This run uses the ASAP7 PDK with modified .lib files. The gates' delay, capacitance and power values were changed, so the results differ from those of the original ASAP7. The other PDK files (.lef, .gds, wire RC) are unchanged.

[src/rtl/adder_10_pkg.sv]
`default_nettype none
// ============================================================================
// Module  : adder_10_pkg
// Purpose : Shared constants, the default-width pipeline stage record and a
//           result-width helper for the adder_10 slice.
// Ports   : none (package)
// Revision: 1.0  initial release
// ============================================================================
package adder_10_pkg;

  localparam int W_DEFAULT   = 2;
  localparam int LATENCY_MAX = 3;

  // One pipeline stage as seen at the default operand width.
  typedef struct packed {
    logic                 valid;
    logic [W_DEFAULT:0]   sum;
  } stage_rec_t;

  // A W-bit add with carry-in needs one extra bit to hold the carry-out.
  function automatic int sum_width(input int w);
    return w + 1;
  endfunction

endpackage
`default_nettype wire

[src/rtl/adder_10_stage.sv]
`default_nettype none
// ============================================================================
// Module  : adder_10_stage
// Purpose : One resettable pipeline register. The valid bit is always
//           captured; the data bit-field only loads when valid is high, so a
//           bubble leaves the previous data untouched.
// Ports   : clk       in   clock, rising edge
//           rst_n     in   asynchronous active-low reset
//           in_valid  in   stage input valid
//           in_data   in   [DW-1:0] stage input data
//           out_valid out  registered valid
//           out_data  out  [DW-1:0] registered (enabled) data
// Revision: 1.0  initial release
// ============================================================================
module adder_10_stage
  import adder_10_pkg::*;
#(
  parameter int DW = sum_width(W_DEFAULT)
) (
  input  logic          clk,
  input  logic          rst_n,
  input  logic          in_valid,
  input  logic [DW-1:0] in_data,
  output logic          out_valid,
  output logic [DW-1:0] out_data
);

  always_ff @(posedge clk or negedge rst_n) begin
    if (!rst_n) begin
      out_valid <= 1'b0;
      out_data  <= '0;
    end else begin
      out_valid <= in_valid;
      // Enable on valid keeps X on idle operands out of the data path.
      if (in_valid) begin
        out_data <= in_data;
      end
    end
  end

endmodule
`default_nettype wire

[src/rtl/adder_10_unit.sv]
`default_nettype none
// ============================================================================
// Module  : adder_10_unit
// Purpose : Registered small-width adder slice, sum = a + b + cin with the
//           carry-out kept in sum[W]. Result appears LATENCY cycles after
//           the operands are captured, qualified by out_valid.
// Config  : ADDER_10_APPROX_EN - when defined, cin is ignored (sum = a + b).
// Ports   : clk       in   clock, rising edge
//           rst_n     in   asynchronous active-low reset
//           in_valid  in   operands valid this cycle
//           a         in   [W-1:0] operand A
//           b         in   [W-1:0] operand B
//           cin       in   carry-in
//           out_valid out  sum valid
//           sum       out  [W:0] result, sum[W] is the carry-out
// Revision: 1.0  initial release
// ============================================================================
module adder_10_unit
  import adder_10_pkg::*;
#(
  parameter int W       = W_DEFAULT,
  parameter int LATENCY = 1
) (
  input  logic         clk,
  input  logic         rst_n,
  input  logic         in_valid,
  input  logic [W-1:0] a,
  input  logic [W-1:0] b,
  input  logic         cin,
  output logic         out_valid,
  output logic [W:0]   sum
);

  localparam int SW = sum_width(W);

  // Configuration guard: zero-latency would need a combinational bypass
  // that this slice does not provide.
  if (LATENCY < 1 || LATENCY > LATENCY_MAX) begin : g_bad_latency
    $error("adder_10_unit: LATENCY must be in 1..%0d", LATENCY_MAX);
  end
  if (W < 1) begin : g_bad_width
    $error("adder_10_unit: W must be >= 1");
  end

  logic cin_eff;
`ifdef ADDER_10_APPROX_EN
  // Approximate mode drops the carry-in; the port stays for drop-in use.
  logic unused_cin;
  assign unused_cin = cin;
  assign cin_eff    = 1'b0;
`else
  assign cin_eff    = cin;
`endif

  // Zero-extend before adding so the carry-out lands in the MSB.
  logic [SW-1:0] sum_comb;
  assign sum_comb = {1'b0, a} + {1'b0, b} + {{W{1'b0}}, cin_eff};

  logic [LATENCY:0] vld_chain;
  logic [SW-1:0]    data_chain [LATENCY+1];

  assign vld_chain[0]  = in_valid;
  assign data_chain[0] = sum_comb;

  for (genvar k = 0; k < LATENCY; k++) begin : g_stage
    adder_10_stage #(
      .DW (SW)
    ) u_stage (
      .clk       (clk),
      .rst_n     (rst_n),
      .in_valid  (vld_chain[k]),
      .in_data   (data_chain[k]),
      .out_valid (vld_chain[k+1]),
      .out_data  (data_chain[k+1])
    );
  end

  assign out_valid = vld_chain[LATENCY];
  assign sum       = data_chain[LATENCY];

endmodule
`default_nettype wire

[config.mk]
export PLATFORM = asap7
export DESIGN_NAME = adder_10_unit
export DESIGN_NICKNAME = d
export VERILOG_FILES = /design/src/rtl/adder_10_pkg.sv /design/src/rtl/adder_10_stage.sv /design/src/rtl/adder_10_unit.sv
export SDC_FILE = /design/constraint.sdc
export NUM_CORES = 1
export LEC_CHECK = 0
export ABC_AREA = 1
export BC_NLDM_LIB_FILES = /design/modified/asap7sc7p5t_AO_RVT_FF_nldm_211120.lib /design/modified/asap7sc7p5t_INVBUF_RVT_FF_nldm_220122.lib /design/modified/asap7sc7p5t_OA_RVT_FF_nldm_211120.lib /design/modified/asap7sc7p5t_SIMPLE_RVT_FF_nldm_211120.lib /design/modified/asap7sc7p5t_SEQ_RVT_FF_nldm_220123.lib
export BUFFER_PORTS_ARGS = -buffer_cell BUFx2_ASAP7_75t_R
export CAP_MARGIN = 20
export CORE_AREA = 1 1 5.1 5.3
export CORNER = BC
export CTS_CLUSTER_SIZE = 30
export DETAILED_ROUTE_END_ITERATION = 12
export DIE_AREA = 0 0 6.1 6.3
export GPL_ROUTABILITY_DRIVEN = 0
export PLACE_DENSITY = 0.46
export SLEW_MARGIN = 10
export SYNTH_ARGS = -nofsm -noshare
export SYNTH_HDL_FRONTEND = slang
export SYNTH_SLANG_ARGS = --single-unit
export TNS_END_PERCENT = 30
[constraint.sdc]
# times in ps, capacitances in fF
create_clock -name clk -period 220 [get_ports clk]
set_clock_uncertainty 20 [all_clocks]
set_input_delay 11 -clock clk [delete_from_list [all_inputs] [get_ports clk]]
set_output_delay 11 -clock clk [all_outputs]
set_load 0.5 [all_outputs]
[asap7_excerpts/config.mk]
# Excerpt of asap7/config.mk
# A value set with ?= is a default, which the design's own settings replace.
export DONT_USE_CELLS          = *x1p*_ASAP7* *xp*_ASAP7*
export DONT_USE_CELLS          += SDF* ICG*
export PLACE_DENSITY ?= 0.60
export MIN_ROUTING_LAYER       ?= M2
export MIN_CLK_ROUTING_LAYER   ?= M4
export MAX_ROUTING_LAYER       ?= M7
[asap7_excerpts/tech.lef]
# Excerpt of asap7/lef/asap7_tech_1x_201209.lef
LAYER M2
  TYPE ROUTING ;
  DIRECTION HORIZONTAL ;
  WIDTH 0.018 ;
  PITCH 0.045 0.036 ;
END M2
LAYER M3
  TYPE ROUTING ;
  DIRECTION VERTICAL ;
  PITCH 0.036 ;
  WIDTH 0.018 ;
END M3
LAYER M4
  TYPE ROUTING ;
  DIRECTION HORIZONTAL ;
  PITCH 0.048 ;
  WIDTH 0.024 ;
END M4
LAYER M5
  TYPE ROUTING ;
  DIRECTION VERTICAL ;
  PITCH 0.048 ;
  WIDTH 0.024 ;
END M5
LAYER M6
  TYPE ROUTING ;
  DIRECTION HORIZONTAL ;
  PITCH 0.064 ;
  WIDTH 0.032 ;
END M6
LAYER M7
  TYPE ROUTING ;
  DIRECTION VERTICAL ;
  PITCH 0.064 ;
  WIDTH 0.032 ;
  TYPE ROUTING ;
  DIRECTION VERTICAL ;
END M7
# Excerpt of asap7/lef/asap7sc7p5t_28_R_1x_220121a.lef
SITE asap7sc7p5t
  CLASS CORE ;
  SIZE 0.054 BY 0.270 ;
END asap7sc7p5t
[asap7_excerpts/setRC.tcl]
# Excerpt of asap7/setRC.tcl
# kohm/um and fF/um, for estimates until the routed wires are extracted.
set_layer_rc -layer M2 -resistance 4.62311E-02 -capacitance 1.84542E-01
set_layer_rc -layer M3 -resistance 3.63251E-02 -capacitance 1.53955E-01
set_layer_rc -layer M4 -resistance 2.03083E-02 -capacitance 1.89434E-01
set_layer_rc -layer M5 -resistance 1.93005E-02 -capacitance 1.71593E-01
set_layer_rc -layer M6 -resistance 1.18619E-02 -capacitance 1.76146E-01
set_layer_rc -layer M7 -resistance 1.25311E-02 -capacitance 1.47030E-01
set_wire_rc -signal -resistance 3.23151E-02 -capacitance 1.73323E-01
set_wire_rc -clock -resistance 5.13971E-02 -capacitance 1.44549E-01
[asap7_excerpts/modified/cells.lib]
/* Modified .lib (not the original ASAP7 values) */
/* Excerpt of the modified library that the flow read. It holds, for a selection of cell families,
   the type with the most total area after synthesis (run 1). Some cells of the worst setup path
   after layout (run 1) are included. Delay tables are given for some arcs of that path, cut to the
   rows and columns near its slews and loads. Where several tables fit an arc's edges, the slowest
   sets its delay; tables that set no delay on this path are left out. Further tables are examples,
   with their first few index points only. Units and nominal conditions, the same in each file, are
   given once. Other cells, attributes and tables are omitted. */
/* /design/modified/asap7sc7p5t_INVBUF_RVT_FF_nldm_220122.lib (modified) */
library (asap7sc7p5t_INVBUF_RVT_FF_nldm_211120) {
  delay_model : table_lookup;
  capacitive_load_unit (1,ff);
  leakage_power_unit : "1pW";
  time_unit : "1ps";
  voltage_unit : "1V";
  input_threshold_pct_fall : 50;
  input_threshold_pct_rise : 50;
  nom_voltage : 0.77;
  output_threshold_pct_fall : 50;
  output_threshold_pct_rise : 50;
  slew_lower_threshold_pct_fall : 10;
  slew_lower_threshold_pct_rise : 10;
  slew_upper_threshold_pct_fall : 90;
  slew_upper_threshold_pct_rise : 90;
  lu_table_template (delay_template_7x7_x1) {
    variable_1 : input_net_transition;
    variable_2 : total_output_net_capacitance;
  }
  cell (BUFx2_ASAP7_75t_R) {
    area : 0.0729;
    pin (Y) {
      direction : output;
      function : "A";
      timing () {
        related_pin : "A";
        timing_sense : positive_unate;
        timing_type : combinational;
        cell_fall (delay_template_7x7_x1) {
          index_1 ("5, 10, 20, 40, 80");
          index_2 ("1.44, 2.88");
          values ( \
            "18.6192, 21.6916", \
            "20.8959, 23.9707", \
            "25.2405, 28.3274", \
            "31.8492, 35.116", \
            "41.0524, 44.5744" \
          );
        }
      }
    }
    pin (A) {
      direction : input;
      capacitance : 0.577042;
      rise_capacitance : 0.577042;
      fall_capacitance : 0.576706;
    }
  }
  cell (BUFx6f_ASAP7_75t_R) {
    area : 0.1458;
    leakage_power () {
      value : 193.088;
    }
    pin (Y) {
      direction : output;
      function : "A";
    }
    pin (A) {
      direction : input;
      capacitance : 1.33316;
      rise_capacitance : 1.33316;
      fall_capacitance : 1.32962;
    }
  }
  cell (INVx1_ASAP7_75t_R) {
    area : 0.04374;
    leakage_power () {
      value : 28.3761;
    }
    pin (Y) {
      direction : output;
      function : "!A";
      timing () {
        related_pin : "A";
        timing_sense : negative_unate;
        timing_type : combinational;
        cell_fall (delay_template_7x7_x1) {
          index_1 ("20, 40, 80");
          index_2 ("0.72, 1.44, 2.88");
          values ( \
            "8.40878, 11.481, 16.2256", \
            "10.5667, 14.7089, 21.1246", \
            "13.1149, 18.6732, 27.1437" \
          );
        }
      }
    }
    pin (A) {
      direction : input;
      capacitance : 0.806785;
      rise_capacitance : 0.80674;
      fall_capacitance : 0.806785;
    }
  }
}
/* /design/modified/asap7sc7p5t_SIMPLE_RVT_FF_nldm_211120.lib (modified) */
library (asap7sc7p5t_SIMPLE_RVT_FF_nldm_250407) {
  lu_table_template (delay_template_7x7) {
    variable_1 : input_net_transition;
    variable_2 : total_output_net_capacitance;
  }
  power_lut_template (power_template_7x7) {
    variable_1 : input_transition_time;
    variable_2 : total_output_net_capacitance;
  }
  cell (AND2x4_ASAP7_75t_R) {
    area : 0.1458;
    cell_leakage_power : 217.512;
    leakage_power () {
      value : 217.512;
    }
    pin (Y) {
      direction : output;
      function : "(A * B)";
      timing () {
        related_pin : "B";
        timing_sense : positive_unate;
        timing_type : combinational;
        cell_fall (delay_template_7x7) {
          index_1 ("5, 10, 20");
          index_2 ("2.88, 5.76");
          values ( \
            "14.3484, 16.7247", \
            "16.1132, 18.4856", \
            "19.4583, 21.8304" \
          );
        }
      }
      internal_power () {
        related_pin : "B";
        rise_power (power_template_7x7) {
          index_1 ("5, 10");
          index_2 ("2.88, 5.76");
          values ( \
            "1.28674, 1.33016", \
            "1.26774, 1.30928" \
          );
        }
      }
    }
    pin (A) {
      direction : input;
      capacitance : 1.43293;
      rise_capacitance : 1.43293;
      fall_capacitance : 1.40421;
    }
    pin (B) {
      direction : input;
      capacitance : 1.38087;
      rise_capacitance : 1.37842;
      fall_capacitance : 1.38087;
    }
  }
  cell (FAx1_ASAP7_75t_R) {
    area : 0.20412;
    cell_leakage_power : 120.707;
    leakage_power () {
      value : 120.707;
    }
    pin (CON) {
      direction : output;
      function : "(!A * !B) + (!A * !CI) + (!B * !CI)";
    }
    pin (SN) {
      direction : output;
      function : "(A * B * !CI) + (A * !B * CI) + (!A * B * CI) + (!A * !B * !CI)";
      timing () {
        related_pin : "CON";
        timing_sense : negative_unate;
        timing_type : combinational_fall;
        when : "(A * B * !CI)";
        cell_fall (delay_template_7x7) {
          index_1 ("40, 80");
          index_2 ("0.72, 1.44, 2.88");
          values ( \
            "17.1473, 22.1145, 30.0577", \
            "21.3506, 27.9415, 38.5928" \
          );
        }
      }
    }
    pin (A) {
      direction : input;
      capacitance : 2.47237;
      rise_capacitance : 2.47237;
      fall_capacitance : 2.47009;
    }
    pin (B) {
      direction : input;
      capacitance : 2.7128;
      rise_capacitance : 2.70884;
      fall_capacitance : 2.7128;
    }
    pin (CI) {
      direction : input;
      capacitance : 1.99806;
      rise_capacitance : 1.99534;
      fall_capacitance : 1.99806;
    }
  }
  cell (NOR2x2_ASAP7_75t_R) {
    area : 0.1458;
    cell_leakage_power : 72.4812;
    leakage_power () {
      value : 72.4812;
    }
    pin (Y) {
      direction : output;
      function : "(!A * !B)";
      timing () {
        related_pin : "B";
        timing_sense : negative_unate;
        timing_type : combinational;
        cell_rise (delay_template_7x7) {
          index_1 ("5, 10");
          index_2 ("1.44, 2.88, 5.76");
          values ( \
            "5.35934, 7.10117, 10.4522", \
            "6.58271, 8.42997, 11.7956" \
          );
        }
      }
      internal_power () {
        related_pin : "B";
        rise_power (power_template_7x7) {
          index_1 ("5, 10, 20");
          index_2 ("1.44, 2.88, 5.76");
          values ( \
            "1.44705, 1.47915, 1.50369", \
            "1.41109, 1.44183, 1.47265", \
            "1.40626, 1.41631, 1.44236" \
          );
        }
      }
    }
    pin (A) {
      direction : input;
      capacitance : 2.6143;
      rise_capacitance : 2.52809;
      fall_capacitance : 2.6143;
    }
    pin (B) {
      direction : input;
      capacitance : 2.76096;
      rise_capacitance : 2.76096;
      fall_capacitance : 2.75573;
    }
  }
  cell (TIEHIx1_ASAP7_75t_R) {
    area : 0.04374;
    cell_leakage_power : 0.665931;
    leakage_power () {
      value : 0.665931;
    }
    pin (H) {
      direction : output;
      function : "1";
    }
  }
}
/* /design/modified/asap7sc7p5t_SEQ_RVT_FF_nldm_220123.lib (modified) */
library (asap7sc7p5t_SEQ_RVT_FF_nldm_220123) {
  lu_table_template (delay_template_7x7) {
    variable_1 : input_net_transition;
    variable_2 : total_output_net_capacitance;
  }
  power_lut_template (passive_power_template_7x1) {
    variable_1 : input_transition_time;
  }
  cell (DFFASRHQNx1_ASAP7_75t_R) {
    area : 0.37908;
    leakage_power () {
      value : 224.992;
    }
    pin (QN) {
      direction : output;
      function : "IQN";
      timing () {
        related_pin : "CLK";
        timing_sense : non_unate;
        timing_type : rising_edge;
        cell_rise (delay_template_7x7) {
          index_1 ("5, 10");
          index_2 ("0.72, 1.44");
          values ( \
            "55.7853, 61.1185", \
            "58.0731, 63.4215" \
          );
        }
      }
    }
    pin (CLK) {
      direction : input;
      capacitance : 0.523278;
      rise_capacitance : 0.523278;
      fall_capacitance : 0.523076;
      internal_power () {
        when : "(!D * !RESETN * !SETN * !QN)";
        rise_power (passive_power_template_7x1) {
          index_1 ("5, 10, 20");
          values ( \
            "0.244185, 0.240652, 0.23723" \
          );
        }
      }
    }
    pin (D) {
      direction : input;
      capacitance : 0.648366;
      rise_capacitance : 0.648366;
      fall_capacitance : 0.645331;
    }
    pin (RESETN) {
      direction : input;
      capacitance : 0.835025;
      rise_capacitance : 0.835025;
      fall_capacitance : 0.832315;
    }
    pin (SETN) {
      direction : input;
      capacitance : 1.21104;
      rise_capacitance : 1.20859;
      fall_capacitance : 1.21104;
    }
    ff (IQN,IQNN) {
      clear : "!SETN";
      clocked_on : "CLK";
      next_state : "!D";
      preset : "!RESETN";
    }
  }
}
# results with the modified .lib
* Yosys cells after proc, flatten, opt, wreduce, memory -nomap -nowiden
Index checks and enable logic that the tools add are counted.
** Operators by class
- Add/subtract/negate cells :: 2
** Operators with widths (number)
- adder 2 x 2 -> 3 bit :: 1
- adder 3 x 1 -> 3 bit :: 1
** Word-level totals
- Flip-flop bits (word level) :: 4
- Input bits :: 8
- Output and inout port bits :: 4
- Word-level logic and storage cells :: 4

* Longest topological paths before layout
Gate-level depths: netlist (run 1).
- Depth after elaboration :: 2
- Gate-level depth with buffers :: 5
- Gate-level depth less buffers :: 5

* By module
A second synthesis (run 1) with hierarchy kept.
** Second synthesis, totals
- Cells, all modules :: 25
- Area total of the unflattened synthesis :: 3.295 µm²
** By module, submodules not included
- adder_10_stage :: times used 1, cells an instance 19, area an instance 2.654 µm², sequential area each 1.516 µm²
- adder_10_unit :: times used 1, cells an instance 6, area an instance 0.642 µm², sequential area each 0.000 µm²

* Least setup slack after synthesis (run 1)
No wires, ideal clock.
- Path kind :: in2reg
- Start point :: in b[0]
- End point :: reg g_stage[0].u_stage.out_data[1]
- Setup time :: 22.1 ps
- Arrival :: 120.6 ps
- Data required time :: 177.9 ps
- Slack :: 57.3 ps
- Stages on the path :: 5
- Buffers on the path :: 0
- Path through :: FAx1 INVx1 FAx1 AND2x4 NOR2x2
** On the way
- Word-level cells in the longest chain between the ends :: 2
** Ends and longest elaborated chain
- from (decl) :: RTL line adder_10_unit.sv:28 : input logic [W-1:0] b,
- adder 2 x 2 -> 3 bit :: RTL line adder_10_unit.sv:57 : assign sum_comb = {1'b0, a} + {1'b0, b} + {{W{1'b0}}, cin_eff};
- adder 3 x 1 -> 3 bit :: RTL line adder_10_unit.sv:57
- to (signal assigned) :: RTL line adder_10_stage.sv:36 : out_data <= in_data;
- to (decl) :: RTL line adder_10_stage.sv:25 : output logic [DW-1:0] out_data
No other way between the ends.
A chain may end at the register's enable or synchronous reset.

* Final worst setup path (run 1)
- Start point :: in cin
- End point :: reg g_stage[0].u_stage.out_data[1]
** On the way
- Word-level cells in the longest chain between the ends :: 1
** Ends and longest elaborated chain
- from (decl) :: RTL line adder_10_unit.sv:29 : input logic cin,
- adder 3 x 1 -> 3 bit :: RTL line adder_10_unit.sv:57
No other way between the ends.

* Cells and area after synthesis (run 1), for the excerpt's cell types
** Instances and area
- DFFASRHQNx1 :: number 4, area of all instances 1.516 µm²
- AND2x4 :: number 3, area of all instances 0.437 µm²
- NOR2x2 :: number 3, area of all instances 0.437 µm²
- FAx1 :: number 2, area of all instances 0.408 µm²
- INVx1 :: number 5, area of all instances 0.219 µm²
- BUFx6f :: number 1, area of all instances 0.146 µm²
- TIEHIx1 :: number 1, area of all instances 0.044 µm²
- other types (1) :: number 3, area of all instances 0.262 µm²
- all cells :: number 22, area of all instances 3.470 µm²

* Worst setup path after layout (run 1), arc by arc
Extracted parasitics: loads include the wires, and delays are computed at the effective capacitance, not at the whole load.
** Launch
- Path kind :: in2reg
- Arrival at the input port :: 11.0 ps
** Arcs
- BUFx2 :: pins A->Y, edge in and out fall->fall, wire delay to the input 0.0 ps, input transition 0.1 ps, load 0.66 fF, cell delay 14.7 ps
- BUFx2 :: pins A->Y, edge in and out fall->fall, wire delay to the input 0.1 ps, input transition 7.0 ps, load 2.08 fF, cell delay 20.8 ps
- FAx1 :: pins CI->CON, edge in and out fall->rise, wire delay to the input 0.1 ps, input transition 12.1 ps, load 0.84 fF, cell delay 20.1 ps
- INVx1 :: pins A->Y, edge in and out rise->fall, wire delay to the input 0.0 ps, input transition 32.5 ps, load 2.07 fF, cell delay 15.9 ps
- FAx1 :: pins CI->CON, edge in and out fall->rise, wire delay to the input 0.1 ps, input transition 20.4 ps, load 1.44 fF, cell delay 27.3 ps
- FAx1 :: pins CON->SN, edge in and out rise->fall, wire delay to the input 0.0 ps, input transition 40.7 ps, load 0.68 fF, cell delay 16.9 ps
- BUFx2 :: pins A->Y, edge in and out fall->fall, wire delay to the input 0.1 ps, input transition 24.7 ps, load 1.42 fF, cell delay 26.7 ps
- AND2x4 :: pins B->Y, edge in and out fall->fall, wire delay to the input 0.1 ps, input transition 10.3 ps, load 2.80 fF, cell delay 16.1 ps
- NOR2x2 :: pins B->Y, edge in and out fall->rise, wire delay to the input 0.2 ps, input transition 8.6 ps, load 0.68 fF, cell delay 5.3 ps
** At the end point
- Arrival :: 175.6 ps
- Data required time :: 215.1 ps
- Slack :: 39.5 ps

# results with the modified .lib
==> results of run 1 <==
layout make-up:
class	instances	area [sq um]	share of cell area
Timing Repair Buffer	21	1.53	0.252
Sequential cell	4	1.52	0.249
Clock buffer	3	0.219	0.0360
Tap cell	30	0.875	0.144
Inverter	5	0.219	0.0360
Tie cell	4	0.175	0.0288
Multi-Input combinational cell	11	1.55	0.254
critical path, stage by stage:
cell and delay (ps):
BUFx2 15, BUFx2 21, FAx1 20, INVx1 16
FAx1 44, BUFx2 27, AND2x4 16, NOR2x2 5
power breakdown:
| group | internal [uW] | switching, uW |
|---|---|---|
| Combinational | 21.9 | 16.0 |
| Sequential | 20.3 | 1.13 |
| Clock | 23.1 | 10.5 |
| Total | 65.2 | 27.6 |
cells by family after synthesis:
kind of cell,Yosys count,synth area share
flip-flops,4,0.437
buffers and inverters,6,0.105
AND/OR/NAND/NOR,9,0.328
other,1,0.0126
adder cells (fa/ha/maj),2,0.118
stage by stage:
| stage | hold WS (ps) | total power [uW] | instance area [sq um] | cells | setup WS [ps] |
|---|---|---|---|---|---|
| after floorplan | -34.5 | 43.7 | 3.60 | 25 | 57.3 |
| after global placement | -9.17 | 53.1 | 5.13 | 65 | 28.0 |
| after detailed placement | -8.63 | 53.3 | 5.13 | 65 | 27.6 |
| after CTS | 0.700 | 93.8 | 6.08 | 78 | 40.0 |
| after global routing | 2.33 | 95.9 | 6.08 | 78 | 32.4 |
| final | 0.369 | 92.9 | 6.08 | 78 | 39.5 |
layout by cell type (no fill, tap or decap), drive strengths merged:
cell / n
AND2: 3
BUF: 24
DFFASRHQN: 4
FA: 2
INV: 5
NOR2: 6
TIEHI: 4
final timing paths:
| check | startpoint | to | cells after the start |
|---|---|---|---|
| hold / removal | b[1] | g_stage[0].u_stage.out_data[2] | 4 |
| setup / recovery | cin | g_stage[0].u_stage.out_data[1] | 8 |
| max in group asynchronous | rst_n | g_stage[0].u_stage.out_data[2] | 5 |
| setup reg to reg | g_stage[0].u_stage.out_data[0] | g_stage[0].u_stage.out_data[0] | 3 |
| hold reg to reg | g_stage[0].u_stage.out_data[1] | g_stage[0].u_stage.out_data[1] | 3 |
| min in group asynchronous | rst_n | g_stage[0].u_stage.out_valid | 5 |
registers in the layout, indices dropped and copies added, names as in the netlist:
signal,count
g_stage.u_stage.out_valid,1
g_stage.u_stage.out_data,3
per-layer routing:
metal | vias to the layer above | track usage
M1 | 103 | -
M2 | 126 | 0.0372
M3 | 14 | 0.0374
M4 | 6 | 0.0103
M5 | 0 | 0.0272
M6 | 0 | 0
M7 | - | 0
==> impl_metrics.csv, run 1 <==
group,metric,value,unit
global_route,grt_overflow_total,0,
job,drv_cap,0,
worst_setup_path,crit_path_start_kind,"input pin",
pwr,vdd_ir_drop_max,2400,uV
detailed_routing,drt-m2-wl,16,um
status,status,"finished, final reports clean",
clock_tree,ctsResizeCount,0,
logic_synthesis,syn_area,3.47,sq um
logic_synthesis,ys_ff_latch,4,
logic_synthesis,ys_warn_count,1,
detailed_routing,wl_m4,6,um
sta,tightest_slew,44.5,ps
detailed_routing,drtAntennaViolNets,0,
layout,utilization,0.371,
sta,timing.final.crit_share,0.821,
placed_design,dp_hpwl,46.7,um
clock_tree,clock-sinks,4,
clock_tree,cts_buffers,3,
floorplanning,die_x,6.10,um
floorplanning,rows,15,
logic_synthesis,synth_commonest_cells,"INVx1, DFFASRHQNx1, AND2x4, NOR2x1, NOR2x2",
worst_setup_path,critPathMaxFanout,1,
worst_setup_path,end_kind,"flip-flop",
detailed_routing,drcViolationCount,0,
layout,antenna_cells,0,
layout,drive_above_1_share,0.625,
global_route,grt_pass1_vias,289,
sta,layout_min_cycle_time,181,ps
detailed_routing,wl_per_cell,0.679,um
logic_synthesis,dominantRegCellSynth,"DFFASRHQNx1",
detailed_routing,wl_m3,24,um
detailed_routing,via_per_inst,3.19,
sta,fin_setup_tns,0,ps
global_route,grt_max_degree,8,
worst_setup_path,crit_arrival,176,ps
detailed_routing,drt_iter0_drc,0,
clock_tree,root_buffer,"BUFx2",
floorplanning,ios,12,
clock_tree,postCtsSetupBuffers,0,
clock_tree,cts_max_path_buffers,2,
global_route,track_usage,0.0223,
worst_setup_path,crit_required,215,ps
pwr,p_leak,0.00276,uW
pwr,power.density,15300,nW/um^2
clock_tree,tritoncts,"built",
worst_setup_path,worstSetupPathType,"input pin to flip-flop",
logic_synthesis,ys_types,8,
sta,slew-limit-headroom,0.861,
sta,hold_viol,0,
layout,nFillCells,98,
clock_tree,cts_hold_buf,10,
logic_synthesis,ys_seq_area_frac,0.437,
layout,fin_nets,60,
logic_synthesis,yosysMostFrequentCell,"INVx1",
global_route,grt_pass1_wl,105,um
logic_synthesis,synthTopCellsByArea,"DFFASRHQNx1, AND2x4, NOR2x2",
sta,slew_violations,0,
placed_design,io_buffers,11,
worst_hold_path,hp-class,"input pin to flip-flop",
worst_setup_path,rrSetupSlack,83,ps
floorplanning,coreArea,16.4,sq um
detailed_routing,vias,249,
layout,area_growth,75.2,%
logic_synthesis,avgSynthCellArea,0.158,sq um
logic_synthesis,async_flop_share,1.00,
clock_tree,clock_latency,36,ps
clock_tree,htreeDepth,1,
floorplanning,dieArea,38.4,sq um
sta,finalSetupViolCount,0,
floorplanning,initial_core_util,0.212,
detailed_routing,top_layer,"M5",
sta,fmax,5.54,GHz
detailed_routing,wirelength,53,um
logic_synthesis,synthCells,22,
logic_synthesis,synth.largest_area_cell,"DFFASRHQNx1",
logic_synthesis,synth_top_area_share,0.437,
floorplanning,die_y,6.30,um
clock_tree,path_clk_slew,10,ps
sta,rsz0062_at_grt,"no",
detailed_routing,drtPass1Iterations,1,
No activity file was read; power rests on OpenSTA's default activity.
==> inputs of run 2 (changes only) <==
- PLACE_DENSITY: 0.46 -> 0.48
- clock period: 220 -> 146 ps (I/O delays scaled with it)
# results with the modified .lib
==> run 2 against run 1 <==
Effect of this change:
- critical path depth down 6
- die area unchanged
- global-route usage is essentially flat
- via count grew 5.6%
- sequential power increased by 50%
- utilization rose by 2.0 points
- clock-buffer cell count unchanged
- final area is 5.3% higher
- the run now ends with negative setup slack unresolved
- non-clock buffer count rose by 3
- wire length fell by 1.9%
==> impl_metrics.csv, run 2 (same netlist as run 1, synthesis figures left out) <==
group,metric,value,unit
status,status,"complete, but fails checks",
status,violations,"negative setup slack",
sta,fmax,6.43,GHz
job,drv_cap,0,
global_route,grt_overflow_total,0,
layout,instances_no_fill,81,
worst_setup_path,critical_path.startpoint,"g_stage[0].u_stage.out_data[0]",
sta,rsz0062_at_grt,"yes",
clock_tree,root_buffer,"BUFx2",
layout,top_regs,"g_stage.u_stage.out_data (3), g_stage.u_stage.out_valid (1)",
floorplanning,initial_core_util,0.212,
clock_tree,tritoncts,"built",
pwr,p_leak,0.00299,uW
detailed_routing,drt-m2-wl,16,um
floorplanning,die_x,6.10,um
worst_setup_path,path_delay_family,"flip-flops",
worst_setup_path,rr_startpoint,"g_stage[0].u_stage.out_data[0]",
floorplanning,dieArea,38.4,sq um
detailed_routing,wl_m3,22,um
layout,mostFrequentLayoutCells,"BUFx2, BUFx3, INVx1",
floorplanning,rows,15,
layout,layout_commonest_cell,"BUFx2",
worst_setup_path,end_kind,"primary output",
clock_tree,htreeDepth,1,
layout,fin_nets,63,
global_route,grt_max_degree,5,
worst_setup_path,crit_path_start_kind,"flip-flop",
floorplanning,coreArea,16.4,sq um
pwr,power.density,23300,nW/um^2
detailed_routing,drt_iter0_drc,4,
pwr,vdd_ir_drop_max,4420,uV
placed_design,dp_slack,-44.7,ps
sta,hold_viol,0,
clock_tree,path_clk_slew,10,ps
sta,layout_min_cycle_time,156,ps
sta,worst_slack,-9.57,ps
detailed_routing,via_per_inst,3.25,
floorplanning,ios,12,
placed_design,dp_hpwl,46.9,um
layout,largest_reg_flops,3,
layout,utilization,0.390,
clock_tree,clock_latency,36,ps
detailed_routing,drcViolationCount,0,
detailed_routing,drtPass1Iterations,2,
sta,timing.final.crit_share,1.07,
worst_setup_path,critPathMaxFanout,2,
sta,tightest_slew,46.8,ps
layout,nFillCells,96,
detailed_routing,vias,263,
clock_tree,cts_buffers,3,
global_route,grt_pass1_wl,104,um
placed_design,dp.cells,65,
layout,regMostFlops,"g_stage.u_stage.out_data",
worst_setup_path,crit_required,119,ps
global_route,track_usage,0.0225,
clock_tree,clock-sinks,4,
worst_setup_path,cp_slowest_cell,"DFFASRHQNx1",
layout,drive_above_1_share,0.647,
detailed_routing,wirelength,52,um
worst_hold_path,hp-class,"input pin to async pin",
worst_setup_path,worst_path_largest_cell_delay,59,ps
detailed_routing,drtAntennaViolNets,0,
sta,fin_setup_tns,-43.6,ps
worst_setup_path,crit_chain,"INVx1 -> BUFx3",
sta,slew-limit-headroom,0.854,
clock_tree,cts_max_path_buffers,2,
detailed_routing,wl_m4,9,um
sta,whs,4.63,ps
worst_setup_path,crit_arrival,128,ps
sta,slew_violations,0,
floorplanning,die_y,6.30,um
layout,area_growth,84.5,%
worst_setup_path,worstSetupPathType,"flip-flop to primary output",
worst_setup_path,critPathBufInv,2,
detailed_routing,wl_per_cell,0.642,um
global_route,grt_pass1_vias,305,
placed_design,io_buffers,11,
layout,antenna_cells,0,
sta,finalSetupViolCount,7,
run 2: cell types whose count changed in the layout (fill, tap and decap cells not counted), sizes merged:
cell,change
BUF,+3
run 2: tightest hold or removal path: stages:
cell and delay [ps]:
BUFx2 14, BUFx2 17, BUFx2 17, BUFx2 17, BUFx2 22
run 2: path summary, 6_finish.rpt:
check	to	slack, ps	depth (start not counted)
worst max-delay path	sum[0]	-10	2
worst min-delay path	g_stage[0].u_stage.out_valid	5	5
worst max register to register	g_stage[0].u_stage.out_data[0]	-5	4
worst min register to register	g_stage[0].u_stage.out_data[1]	64	4
max in group asynchronous	g_stage[0].u_stage.out_data[1]	84	5
min in group clk	g_stage[0].u_stage.out_data[0]	6	5
run 2: routing by layer:
layer / vias to the layer above / track usage / part of all wire
M7: - / 0 / 0
M6: 0 / 0 / 0
M5: 0 / 0.0272 / 0.096
M4: 6 / 0.0172 / 0.17
M3: 14 / 0.0350 / 0.42
M2: 134 / 0.0351 / 0.31
M1: 109 / - / -
run 2: layout make-up:
type                    count  area (sq um)  share of cell area
flip-flops and latches      4          1.52               0.237
well taps                  30         0.875               0.137
repair buffers             24          1.85               0.289
clock buffers               3         0.219              0.0342
tie cells                   4         0.175              0.0273
inverters                   5         0.219              0.0342
multi-input cells          11          1.55               0.241
run 2: report_power, final:
group / leakage [uW] / switching [uW] / internal, uW / total [uW]
Combinational: 0.00233 / 25.2 / 41.3 / 66.5
Clock: 0.0000965 / 15.7 / 34.8 / 50.5
Sequential: 0.000573 / 1.69 / 30.6 / 32.2
run 2: stage by stage:
stage	instance area (sq um)	total power (uW)
after detailed placement	5.13	80.4
after global placement	5.13	80.1
final	6.40	149
after global routing	6.40	155
after floorplan	3.60	65.9
after CTS	6.39	150
run 2: timing repair:
action                                 in CTS  in global routing
pin swaps                                   0                  0
endpoints found under the hold margin       8                  0
hold buffers                               10                  0
resized for setup                           3                  1
setup buffers                               3                  0
setup endpoints to repair                   5                  7
==> inputs of run 3 (changes only) <==
- GPL_TIMING_DRIVEN: not set -> 0
- SLEW_MARGIN: 10 -> 0
# results with the modified .lib
==> run 3 against run 2 <==
Effect of this change:
- the run still ends with negative setup slack unresolved
- utilization grew 0.80 points
- register-to-register slack lost 3 ps
- final area up 2.1%
- hold slack worse by 0.47 ps
- clock-buffer cell count unchanged
- non-clock buffer count grew 1
- wire length is 21% higher
- total power rose by 1.4%
- critical endpoint is now sum[2]
- largest power group unchanged
==> impl_metrics.csv, run 3 (same netlist as run 1, synthesis figures left out) <==
group,metric,value,unit
status,status,"complete, but fails checks",
status,violations,"negative setup slack",
clock_tree,tritoncts,"built",
layout,regMostFlops,"g_stage.u_stage.out_data",
worst_setup_path,rrSetupSlack,-8,ps
detailed_routing,drt_iter0_drc,0,
worst_setup_path,critPathBufInv,2,
floorplanning,dieArea,38.4,sq um
detailed_routing,drt-m2-wl,18,um
detailed_routing,drcViolationCount,0,
placed_design,place_area,5.28,sq um
worst_setup_path,worst_path_largest_cell_delay,61,ps
floorplanning,ios,12,
sta,slew-limit-headroom,0.855,
placed_design,dp.cells,66,
sta,tightest_slew,46.5,ps
clock_tree,clock-sinks,4,
sta,rsz0062_at_grt,"yes",
detailed_routing,drtPass1Iterations,1,
floorplanning,initial_core_util,0.212,
layout,instances_no_fill,82,
worst_setup_path,path_delay_family,"flip-flops",
global_route,grt_pass1_wl,111,um
clock_tree,htreeDepth,1,
layout,nFillCells,96,
detailed_routing,wl_m3,28,um
detailed_routing,wl_per_cell,0.768,um
pwr,p_int,107,uW
layout,fin_nets,64,
worst_setup_path,cp_slowest_cell,"DFFASRHQNx1",
layout,top_regs,"g_stage.u_stage.out_data (3), g_stage.u_stage.out_valid (1)",
worst_setup_path,crit_chain,"INVx1 -> BUFx3",
detailed_routing,drtAntennaViolNets,0,
placed_design,dp_hpwl,49.5,um
worst_setup_path,crit_path_start_kind,"flip-flop",
job,drv_cap,0,
detailed_routing,via_per_inst,3.32,
layout,drive_above_1_share,0.654,
pwr,p_seq_frac,0.214,
layout,largest_reg_flops,3,
global_route,track_usage,0.0260,
placed_design,io_buffers,11,
pwr,power.share.clock,0.338,
layout,multi_input_area,1.55,sq um
worst_setup_path,crit_arrival,131,ps
detailed_routing,vias,272,
layout,utilization,0.398,
floorplanning,rows,15,
worst_setup_path,worstSetupPathType,"flip-flop to primary output",
clock_tree,clock_latency,36,ps
clock_tree,cts_max_path_buffers,2,
floorplanning,die_x,6.10,um
worst_hold_path,hp-class,"input pin to async pin",
layout,mostFrequentLayoutCells,"BUFx2, BUFx3, INVx1",
sta,layout_min_cycle_time,159,ps
layout,regArea,1.52,sq um
clock_tree,path_clk_slew,10,ps
layout,layout_commonest_cell,"BUFx2",
sta,fmax,6.30,GHz
pwr,vdd_ir_drop_max,3470,uV
placed_design,dp_slack,-42.2,ps
sta,worst_slack,-12.7,ps
floorplanning,coreArea,16.4,sq um
detailed_routing,wl_m4,8,um
worst_setup_path,end_kind,"primary output",
layout,area_growth,88.2,%
pwr,p_leak,0.00307,uW
detailed_routing,wirelength,63,um
sta,timing.final.crit_share,1.09,
pwr,sw_frac_of_total,0.290,
pwr,power.density,23200,nW/um^2
global_route,grt_max_degree,7,
worst_setup_path,crit_required,119,ps
worst_setup_path,critPathMaxFanout,2,
global_route,grt_pass1_vias,297,
clock_tree,root_buffer,"BUFx2",
sta,slew_violations,0,
clock_tree,cts_buffers,3,
global_route,grt_overflow_total,0,
sta,finalSetupViolCount,7,
sta,hold_viol,0,
pwr,p_switching,43.8,uW
layout,antenna_cells,0,
floorplanning,die_y,6.30,um
detailed_routing,top_layer,"M5",
layout,stdcell_area,6.53,sq um
pwr,comb_power_share,0.448,
## run 3: worst min-delay path, delay by kind of cell
| kind | cells | cell delay, ps |
|---|---|---|
| buf+inv | 5 | 86 |
## run 3: path summary, 6_finish.rpt
path	to	from	cells past startpoint
min reg2reg	g_stage[0].u_stage.out_data[1]	g_stage[0].u_stage.out_data[1]	4
max in group asynchronous	g_stage[0].u_stage.out_data[2]	rst_n	5
min in group clk	g_stage[0].u_stage.out_valid	in_valid	4
min	g_stage[0].u_stage.out_data[1]	rst_n	5
max	sum[2]	g_stage[0].u_stage.out_data[2]	2
max reg2reg	g_stage[0].u_stage.out_data[2]	g_stage[0].u_stage.out_data[2]	4
## run 3: routing by layer
layer / vias up / GRT usage
M1: 111 / -
M7: - / 0
M2: 135 / 0.0402
M6: 0 / 0
M3: 16 / 0.0415
M4: 10 / 0.0126
M5: 0 / 0.0370
## run 3: power groups by stage
stage	clock network (uW)	logic, uW	registers, uW
2_1_floorplan	0	33.3	32.6
3_3_place_gp	0	49.3	32.7
3_5_place_dp	0	49.6	32.8
4_1_cts	52.1	68.4	32.3
5_1_grt	53.4	70.9	32.5
6_report	51.1	67.9	32.3
## run 3: area by class of cell
| class | instances | area share |
|---|---|---|
| Timing Repair Buffer | 24 | 0.281 |
| Buffer | 1 | 0.0223 |
| Clock buffer | 3 | 0.0335 |
| Inverter | 5 | 0.0335 |
| Tap cell | 30 | 0.134 |
| Sequential cell | 4 | 0.232 |
| Tie cell | 4 | 0.0268 |
| Multi-Input combinational cell | 11 | 0.237 |
## run 3: through the flow
step | hold WS, ps | setup TNS (ps) | total power (uW)
3_3_place_gp | -12.2 | -55.2 | 82.0
6_report | 4.15 | -51.0 | 151
5_1_grt | 4.29 | -84.9 | 157
2_1_floorplan | -38.2 | -13.0 | 65.9
3_5_place_dp | -12.0 | -56.0 | 82.3
4_1_cts | 3.76 | -54.5 | 153
## run 3: what timing repair did
item                                    in CTS  in global routing
hold buffers                                10                  0
endpoints found under the hold margin        8                  0
setup buffers                                3                  0
resized for setup                            3                  0
endpoints found under the setup margin       5                  7
gates cloned                                 0                  0
